## src/rtl/device_bus_pkg.sv

```systemverilog
// Shared definitions for the device bus: arbiter state encoding, bus widths
// and the control-region address decode used by the devices block.
package device_bus_pkg;

  localparam int DEV_ADDR_WIDTH = 16;
  localparam int DEV_DATA_WIDTH = 16;

  typedef enum logic [1:0] {
    IDLE   = 2'd0,
    ACCESS = 2'd1,
    WAIT   = 2'd2,
    DONE   = 2'd3
  } bus_state_t;

  // Upper nibble 0 selects the control region, where the device id moves down a nibble.
  localparam logic [3:0] CTRL_REGION_NIBBLE = 4'h0;
  localparam int         CTRL_ID_MSB        = 11;
  localparam int         CTRL_ID_LSB        = 4;
  localparam int         DEV_ID_MSB         = 15;
  localparam int         DEV_ID_LSB         = 8;

  function automatic logic [7:0] dev_id(input logic [DEV_ADDR_WIDTH-1:0] addr);
    if (addr[15:12] == CTRL_REGION_NIBBLE)
      return addr[CTRL_ID_MSB:CTRL_ID_LSB];
    else
      return addr[DEV_ID_MSB:DEV_ID_LSB];
  endfunction

endpackage

```

## src/rtl/rr_priority_picker.sv

```systemverilog
// Round-robin picker: first set request bit at or after ptr, wrapping at
// NUM_REQ. Purely combinational.
module rr_priority_picker #(
  parameter int NUM_REQ = 2
) (
  input  logic [NUM_REQ-1:0] req,
  input  logic [1:0]         ptr,
  output logic [1:0]         winner,
  output logic               any_req
);

  logic [3:0] req_pad;

  assign req_pad = 4'(req);
  assign any_req = |req;

  // Scan from the farthest offset down so the nearest set bit is written last.
  always_comb begin
    logic [2:0] idx;
    winner = '0;
    idx    = '0;
    for (int i = NUM_REQ - 1; i >= 0; i--) begin
      idx = {1'b0, ptr} + 3'(i);
      if (idx >= 3'(NUM_REQ))
        idx = idx - 3'(NUM_REQ);
      if (req_pad[idx[1:0]])
        winner = idx[1:0];
    end
  end

endmodule

```

## src/rtl/device_bus_arbiter.sv

```systemverilog
// Round-robin arbiter sharing the device bus between NUM_REQ requesters,
// one access per grant, absorbing the registered read latency of the devices.
//
// state  | meaning
// IDLE   | waiting for a request; arbitrates and latches the winner's access
// ACCESS | address/data on the bus; write_enable high for writes only
// WAIT   | read only: device data_out becomes valid and is captured into rdata
// DONE   | ack pulse to the granted requester; round-robin pointer advances
module device_bus_arbiter
  import device_bus_pkg::*;
#(
  parameter int NUM_REQ    = 2,
  parameter int DATA_WIDTH = DEV_DATA_WIDTH
) (
  input  logic                          cpu_clock,
  input  logic                          reset_n,
  input  logic [NUM_REQ-1:0]            req,
  input  logic [NUM_REQ-1:0]            req_we,
  input  logic [NUM_REQ*DATA_WIDTH-1:0] req_address,
  input  logic [NUM_REQ*DATA_WIDTH-1:0] req_data_in,
  output logic [NUM_REQ-1:0]            ack,
  output logic [DATA_WIDTH-1:0]         rdata,
  output logic [1:0]                    grant_id,
  output logic                          busy,
  output logic                          dev_write_enable,
  output logic [DATA_WIDTH-1:0]         dev_address,
  output logic [DATA_WIDTH-1:0]         dev_data_in,
  input  logic [DATA_WIDTH-1:0]         dev_data_out
);

  bus_state_t              state;
  logic [1:0]              rr_ptr;
  logic [1:0]              winner;
  logic                    any_req;
  logic                    win_we;
  logic [DATA_WIDTH-1:0]   win_addr;
  logic [DATA_WIDTH-1:0]   win_data;
  logic [NUM_REQ-1:0]      grant_onehot;

  rr_priority_picker #(.NUM_REQ(NUM_REQ)) u_picker (
    .req     (req),
    .ptr     (rr_ptr),
    .winner  (winner),
    .any_req (any_req)
  );

  always_comb begin
    win_we   = 1'b0;
    win_addr = '0;
    win_data = '0;
    for (int i = 0; i < NUM_REQ; i++) begin
      if (winner == 2'(i)) begin
        win_we   = req_we[i];
        win_addr = req_address[i*DATA_WIDTH +: DATA_WIDTH];
        win_data = req_data_in[i*DATA_WIDTH +: DATA_WIDTH];
      end
    end
  end

  always_comb begin
    grant_onehot = '0;
    for (int i = 0; i < NUM_REQ; i++)
      grant_onehot[i] = (grant_id == 2'(i));
  end

  // ack is set on entry to DONE so it is a registered one-cycle pulse.
  always_ff @(posedge cpu_clock or negedge reset_n) begin
    if (!reset_n) begin
      state            <= IDLE;
      rr_ptr           <= '0;
      ack              <= '0;
      rdata            <= '0;
      grant_id         <= '0;
      busy             <= 1'b0;
      dev_write_enable <= 1'b0;
      dev_address      <= '0;
      dev_data_in      <= '0;
    end else begin
      ack <= '0;
      case (state)
        IDLE: begin
          if (any_req) begin
            grant_id         <= winner;
            dev_address      <= win_addr;
            dev_data_in      <= win_data;
            dev_write_enable <= win_we;
            busy             <= 1'b1;
            state            <= ACCESS;
          end
        end
        ACCESS: begin
          dev_write_enable <= 1'b0;
          if (dev_write_enable) begin
            ack   <= grant_onehot;
            state <= DONE;
          end else begin
            state <= WAIT;
          end
        end
        WAIT: begin
          rdata <= dev_data_out;
          ack   <= grant_onehot;
          state <= DONE;
        end
        DONE: begin
          rr_ptr <= (grant_id == 2'(NUM_REQ - 1)) ? 2'd0 : grant_id + 2'd1;
          busy   <= 1'b0;
          state  <= IDLE;
        end
        default: state <= IDLE;
      endcase
    end
  end

endmodule

```

## config.mk

```make
export PLATFORM = asap7
export DESIGN_NAME = device_bus_arbiter
export DESIGN_NICKNAME = d
export VERILOG_FILES = /design/src/rtl/device_bus_pkg.sv /design/src/rtl/rr_priority_picker.sv /design/src/rtl/device_bus_arbiter.sv
export SDC_FILE = /design/constraint.sdc
export NUM_CORES = 1
export LEC_CHECK = 0
export ABC_AREA = 1
export BUFFER_PORTS_ARGS = -buffer_cell BUFx2_ASAP7_75t_R
export CORE_AREA = 1 1 12.6 10
export CORNER = BC
export DETAILED_ROUTE_END_ITERATION = 10
export DIE_AREA = 0 0 13.6 11
export PLACE_DENSITY_LB_ADDON = 0.2
export SLEW_MARGIN = 20
export SYNTH_ARGS = -nofsm -noshare
export SYNTH_HDL_FRONTEND = slang
export SYNTH_SLANG_ARGS = --single-unit
```

## constraint.sdc

```tcl
# times in ps, capacitances in fF
create_clock -name cpu_clock -period 170 [get_ports cpu_clock]
set_clock_uncertainty 15 [all_clocks]
set_input_delay 8.5 -clock cpu_clock [delete_from_list [all_inputs] [get_ports cpu_clock]]
set_output_delay 8.5 -clock cpu_clock [all_outputs]
set_load 0.5 [all_outputs]
```

Word-level counts from Yosys, hierarchy flattened
Cells that the tools add are included.
{"block": "classes", "addsub": 4, "magnitude_cmp": 4, "n_eq_ne": 6, "muxes": 24, "reduce_logical": 9}
{"op": "two-way mux 16 bit", "n": 4}
{"op": "two-way mux 2 bit", "n": 7}
{"op": "one-hot mux 2 bit (4 select lines)", "n": 1}
{"op": "two-way mux 1 bit", "n": 7}
{"op": "equality test 2 x 1 -> 1 bit, second input constant", "n": 3}
{"op": "zero test 2 bit", "n": 3}
{"op": "less-than comparator 2 x 3 -> 1 bit, second input constant", "n": 2}
{"op": "AND reduction 2 bit", "n": 3}
{"op": "binary-select mux 1 bit (select 2 bit)", "n": 2}
{"op": "equality test 2 bit, second input constant", "n": 2}
{"op": "one-hot mux 1 bit (2 select lines)", "n": 2}
{"op": "one-hot mux 2 bit (2 select lines)", "n": 1}
{"op": "nonzero test 2 bit", "n": 2}
{"op": "subtractor 2 bit, second input constant", "n": 2}
{"op": "adder 2 x 1 -> 3 bit, second input constant", "n": 1}
{"op": ">= comparator 3 x 2 -> 1 bit, second input constant", "n": 1}
{"op": "adder 2 x 1 -> 2 bit, second input constant", "n": 1}
{"op": ">= comparator 2 bit, second input constant", "n": 1}
{"op": "!= test 2 bit, second input constant", "n": 1}
{"op": "OR reduction 2 bit", "n": 1}
{"block": "totals", "reg_bits": 58, "in_bits": 86, "out_inout_bits": 54, "elab_cells": 56}

Depth between registers and ports, before layout
{"block": "logic_depth", "depth_word": 12, "depth_mapped": 6, "ltp_nobuf": 5}

By module
From an unflattened synthesis, not the netlist that was laid out.
{"block": "unflattened", "cells_unflattened": 405, "hier_area_um2": 52.692}
{"module": "device_bus_arbiter", "n_inst": 1, "cells_each": 399, "area_per_inst_um2": 52.269, "seq_area_each_um2": 21.987}
{"module": "rr_priority_picker", "n_inst": 1, "cells_each": 6, "area_per_inst_um2": 0.423, "seq_area_each_um2": 0.000}

Worst setup path after synthesis
No wires, ideal clock.
{"block": "synth_path", "path_kind": "register -> register", "start": "reg state[1]", "end": "reg dev_address[10]", "setup_time_ps": 15.1, "t_arrival_ps": 142.6, "t_required_ps": 139.9, "setup_slack_ps": -2.7, "path_stages_with_launch": 7, "n_path_buf": 2, "period_less_slack_ps": 172.7, "cell_sequence": "DFFASRHQNx1 -> BUFx3 -> NAND2x2 -> NOR2x2 -> BUFx6f -> OAI21x1 -> OAI21x1"}
{"block": "synth_between", "elab_chain_cells": 2}
{"item": "from (decl)", "line": "device_bus_arbiter.sv:31", "rtl": "bus_state_t state;"}
{"item": "from (signal assigned)", "line": "device_bus_arbiter.sv:69", "rtl": "state <= IDLE;"}
{"item": "from (signal assigned)", "line": "device_bus_arbiter.sv:88", "rtl": "state <= ACCESS;"}
{"item": "from (signal assigned)", "line": "device_bus_arbiter.sv:95", "rtl": "state <= DONE;"}
{"item": "zero test 2 bit", "line": "device_bus_arbiter.sv:80", "rtl": "case (state)"}
{"item": "AND reduction 2 bit (no line)"}
{"item": "to (signal assigned)", "line": "device_bus_arbiter.sv:84", "rtl": "dev_address <= win_addr;"}
{"item": "to (decl)", "line": "device_bus_arbiter.sv:26", "rtl": "output logic [DATA_WIDTH-1:0] dev_address,"}
Every way passes these cells.
A chain may end at the register's enable or synchronous reset.

Final worst setup path
{"block": "layout_path", "start": "reg rr_ptr[0]", "end": "reg dev_data_in[4]"}
{"block": "layout_between", "elab_chain_cells": 10, "elab_cells_between_ends": 17, "cone_classes": "add/sub: 3; order compare: 2; eq/ne: 1; mux: 10; reduce/logical: 1"}
{"item": "from (decl)", "line": "device_bus_arbiter.sv:32", "rtl": "logic [1:0] rr_ptr;"}
{"item": "from (signal assigned)", "line": "device_bus_arbiter.sv:106", "rtl": "rr_ptr <= (grant_id == 2'(NUM_REQ - 1)) ? 2'd0 : grant_id + 2'd1;"}
{"item": "adder 2 x 1 -> 3 bit", "line": "rr_priority_picker.sv:23", "rtl": "idx = {1'b0, ptr} + 3'(i);"}
{"item": ">= comparator 3 x 2 -> 1 bit or subtractor 2 bit (tied branches)", "line": "rr_priority_picker.sv:24, rr_priority_picker.sv:25"}
{"item": "two-way mux 2 bit", "line": "rr_priority_picker.sv:24", "rtl": "if (idx >= 3'(NUM_REQ))"}
{"item": "binary-select mux 1 bit (select 2 bit)", "line": "rr_priority_picker.sv:26", "rtl": "if (req_pad[idx[1:0]])"}
{"item": "two-way mux 1 bit (implied by the code)", "line": "rr_priority_picker.sv:26"}
{"item": "two-way mux 2 bit", "line": "rr_priority_picker.sv:26"}
{"item": "two-way mux 2 bit (*)", "line": "rr_priority_picker.sv:26"}
{"item": "zero test 2 bit", "line": "device_bus_arbiter.sv:52", "rtl": "if (winner == 2'(i)) begin"}
{"item": "two-way mux 16 bit", "line": "device_bus_arbiter.sv:52"}
{"item": "two-way mux 16 bit (*)", "line": "device_bus_arbiter.sv:52"}
{"item": "to (signal assigned)", "line": "device_bus_arbiter.sv:85", "rtl": "dev_data_in <= win_data;"}
{"item": "to (decl)", "line": "device_bus_arbiter.sv:27", "rtl": "output logic [DATA_WIDTH-1:0] dev_data_in,"}
Every way passes the cells marked *; elsewhere a longest branch is shown, timed or not. The select of a mux whose other input is x is not followed.

==> summary.txt <==
GRT
  – Total grt overflow: 0
  – First-pass GRT wire length: 1840 um
  – GRT Total Usage: 9.39%
  – Largest net degree at the start of global routing: 38
  – Vias in the first global route: 4134

Worst setup path
  – WP data required: 186 ps
  – Critical path buffers and inverters: 3
  – Worst Path Arrival: ~190 ps
  – R2R setup slack: 0.7 ps
  – Slowest CP cell: DFFASRHQNx1
  – CP startpoint kind: flop
  – CP endpoint kind: flop
  – R2R Path Start: rr_ptr[0]
  – Worst-path maximum fanout: 17
  – Critical path class: reg -> reg
  – Critical Path Max Stage Delay: 48 ps
  – Reg2reg end: dev_data_in[4]
  – Crit-path cells: AOI21x1 > INVx2 > BUFx6f > NOR2x1 > BUFx2 > OAI21x1
  – Delay-heaviest family, CP: buffers and inverters
  – Levels on crit path: 6
  – Reg2reg path depth: 6

Logic synthesis
  – Area fraction in compound gates after synthesis: 30.3%
  – Post-synth top area share: 47.6%
  – Commonest cells in the netlist: OAI21x1 (99), DFFASRHQNx1 (56), INVx1 (56), NOR2x1 (35), AO21x1 (19)
  – Count leader, synth: OAI21x1
  – Largest family of logic cells by synthesized area: compound AO/OA/AOI/OAI gates
  – Area share of fa/ha/maj cells after synthesis: 0%
  – Synth cell types: 18
  – YS warnings: 1
  – Cells after synthesis: 319
  – Syn_area_per_cell: 0.140 um^2
  – Xor/xnor share of the synthesized area: 0%
  – Sequential fraction of the synthesis area: 47.6%
  – Simple-gate area share of the yosys netlist: 12.2%
  – Synth Flop Type: DFFASRHQNx1
  – Synth top area cells: DFFASRHQNx1 (48%), OAI21x1 (26%), NOR2x1 (6.9%)
  – Cell area after synthesis: 44.6 um^2
  – Flops & latches, synth: 56
  – Top cell type by total area after synthesis: DFFASRHQNx1
  – Async set or reset register ratio after synthesis: 100%

Layout
  – Proportion of layout cells with a drive suffix above 1: between 50% and 60%
  – Area grow syn2layout: 77.5%
  – Final nets: 862
  – Number of antenna diodes: 0
  – Area taken by flip-flops and latches: 21.2 um^2
  – Fillers: 451
  – Final Util: between 70% and 80%
  – Area of the multi-input gates: 19.0 um^2
  – Fin area: 79.2 um^2

Timing
  – Fin. Hold Viols: 31
  – Worst slew pin tran: 70.1 ps
  – Number of setup violations in the final report: 0
  – Hold WS: -16.0 ps
  – Slew margin rel.: 78.1%
  – Pins Over Slew Limit: 0
  – Fin crit period: 169 ps
  – Final period util: 99.6%
  – F_max: around 5.9 GHz
  – Worst setup margin: 0.658 ps

Routing
  – Top sig layer: M5
  – DRT M2 WL: ~440 um
  – TritonRoute pass-1 iters: 4
  – Via count: 4836
  – DRT iter0 DRCs: 51
  – DR WL/cell: 1.65 um
  – DRC: 0
  – Avg Vias per Cell: 5.74
  – Final antenna-violating net count: 0
  – DR WL M3: 729 um
  – DR WL M4: 148 um
  – Routed WL: about 1400 um

Power and ir drop
  – Sw Share: 39.4%
  – Switch Pwr: 1.14 mW
  – Reg power frac: roughly a third
  – Leakage: about 38 nW
  – Comb power frac: roughly 58%
  – PwrDens: roughly 37000 nW/um^2
  – Max VDD drop: between 10 and 15 mV
  – Pwr Total: 2.90 mW
  – Clock power share: 9.8%
  – P_int: 1.76 mW

CTS
  – CTS H-tree depth: 2
  – Root buffer cell: BUFx4
  – Number of CTS-inserted buffers: 5
  – Worst-Skew Late Latency: approximately 43 ps
  – CTS Sinks: 56
  – CTS max path bufs: 2
  – Clk slew on worst S/H paths: around 23 ps
  – CTS tree: done
  – Post-CTS sizing: 0

Floorplanning
  – FP Rows: 33
  – Die width: 13.6 um
  – Die height: 11 um
  – Boundary pin count: 140
  – Area of the die: 150 um^2
  – Core box area: 103 um^2
  – Initial Util: 43.3%

Worst hold path
  – WHS Path Cells: 5
  – Worst Hold Path EP: dev_data_in[12]
  – HP Class: in -> reg
  – Min-delay src: req_data_in[28]

Placed design
  – Dpl hpwl: 785 um
  – PortBufs: 138
  – Pre-CTS setup slack: 9.13 ps
  – Placed Area: 59.3 um^2
  – GPL Wtd Cong: ~0.54

Run status
  – Outcome: complete, but fails checks
  – Failing checks: hold timing

Flow run
  – Max Cap Viol: 0
-- routing by layer --
metal | vias up | global-route usage [%]
M2 | 2523 | 19.5
M5 | 0 | 3.59
M7 | - | 0
M6 | 0 | 0
M1 | 1871 | -
M4 | 85 | 4.25
M3 | 357 | 18.8
-- final cells by class --
cell class | instances | share of cell area (%)
Timing Repair Buffer | 416 | 39.2
Sequential cell | 56 | 26.8
Multi-Input combinational cell | 182 | 24.0
Inverter | 58 | 3.24
Tie cell | 57 | 3.15
Tap cell | 66 | 2.43
Clock buffer | 7 | 1.09
Clock inverter | 1 | 0.0920
-- registers in the layout (all words and copies together), names as in the netlist --
| register | cells |
|---|---|
| dev_address | 16 |
| dev_data_in | 16 |
| rdata | 16 |
| ack | 2 |
| state | 2 |
| busy | 1 |
| dev_write_enable | 1 |
| grant_id | 1 |
| rr_ptr | 1 |
-- cell families (layout without fill, tap and decap cells) --
logic type      Yosys count  count (layout)
simple gates             61              61
buf+inv                  79             482
other cells               2              57
flops                    56              56
compound gates          121             121
-- power groups by stage --
stage	logic, mW	clock network (mW)	registers [mW]
final	1.68	0.284	0.941
after floorplan	1.06	0	0.944
after global routing	1.76	0.298	0.952
after CTS	1.58	0.288	0.941
after global placement	1.50	0	0.955
after detailed placement	1.51	0	0.959
-- through the flow --
stage	std cells	setup TNS [ps]
global route	843	-3.41
detailed placement	575	0
CTS	701	0
global placement	575	0
finish	843	0
floorplan	374	-70.8
-- cells in the final DEF (no fill, tap or decap) --
| cell type | count |
|---|---|
| BUFx3 | 11 |
| AND3x1 | 18 |
| OA21x2 | 2 |
| INVx3 | 1 |
| AND2x2 | 1 |
| NAND2x1 | 5 |
| OAI21x1 | 99 |
| BUFx6f | 8 |
| BUFx8 | 2 |
| INVx1 | 56 |
| AOI21x1 | 1 |
| INVx2 | 2 |
| TIELOx1 | 1 |
| BUFx2 | 397 |
| AO21x1 | 19 |
| NOR2x2 | 1 |
| DFFASRHQNx1 | 56 |
| TIEHIx1 | 56 |
| BUFx4 | 5 |
| NAND2x2 | 1 |
| NOR2x1 | 35 |
-- worst max path at each step --
stage | start | to | slack (ps)
global route | rr_ptr[0] | dev_data_in[4] | -3
global placement | state[0] | dev_data_in[0] | 10
detailed placement | state[0] | dev_data_in[2] | 9
floorplan | state[1] | dev_address[10] | -3
CTS | state[0] | state[0] | 4
finish | rr_ptr[0] | dev_data_in[4] | 0.7
-- repair_timing --
item / CTS / global route
hold buffers: 118 / 141
setup endpoints to repair: 0 / 4
hold endpoints to repair: 106 / 49
setup buffers: 0 / 1
-- tightest hold or removal path: stages --
cell     delay, ps
BUFx2           10
BUFx2           12
BUFx2           13
NOR2x1           8
OAI21x1          6
(Power assumes the default switching activity.)
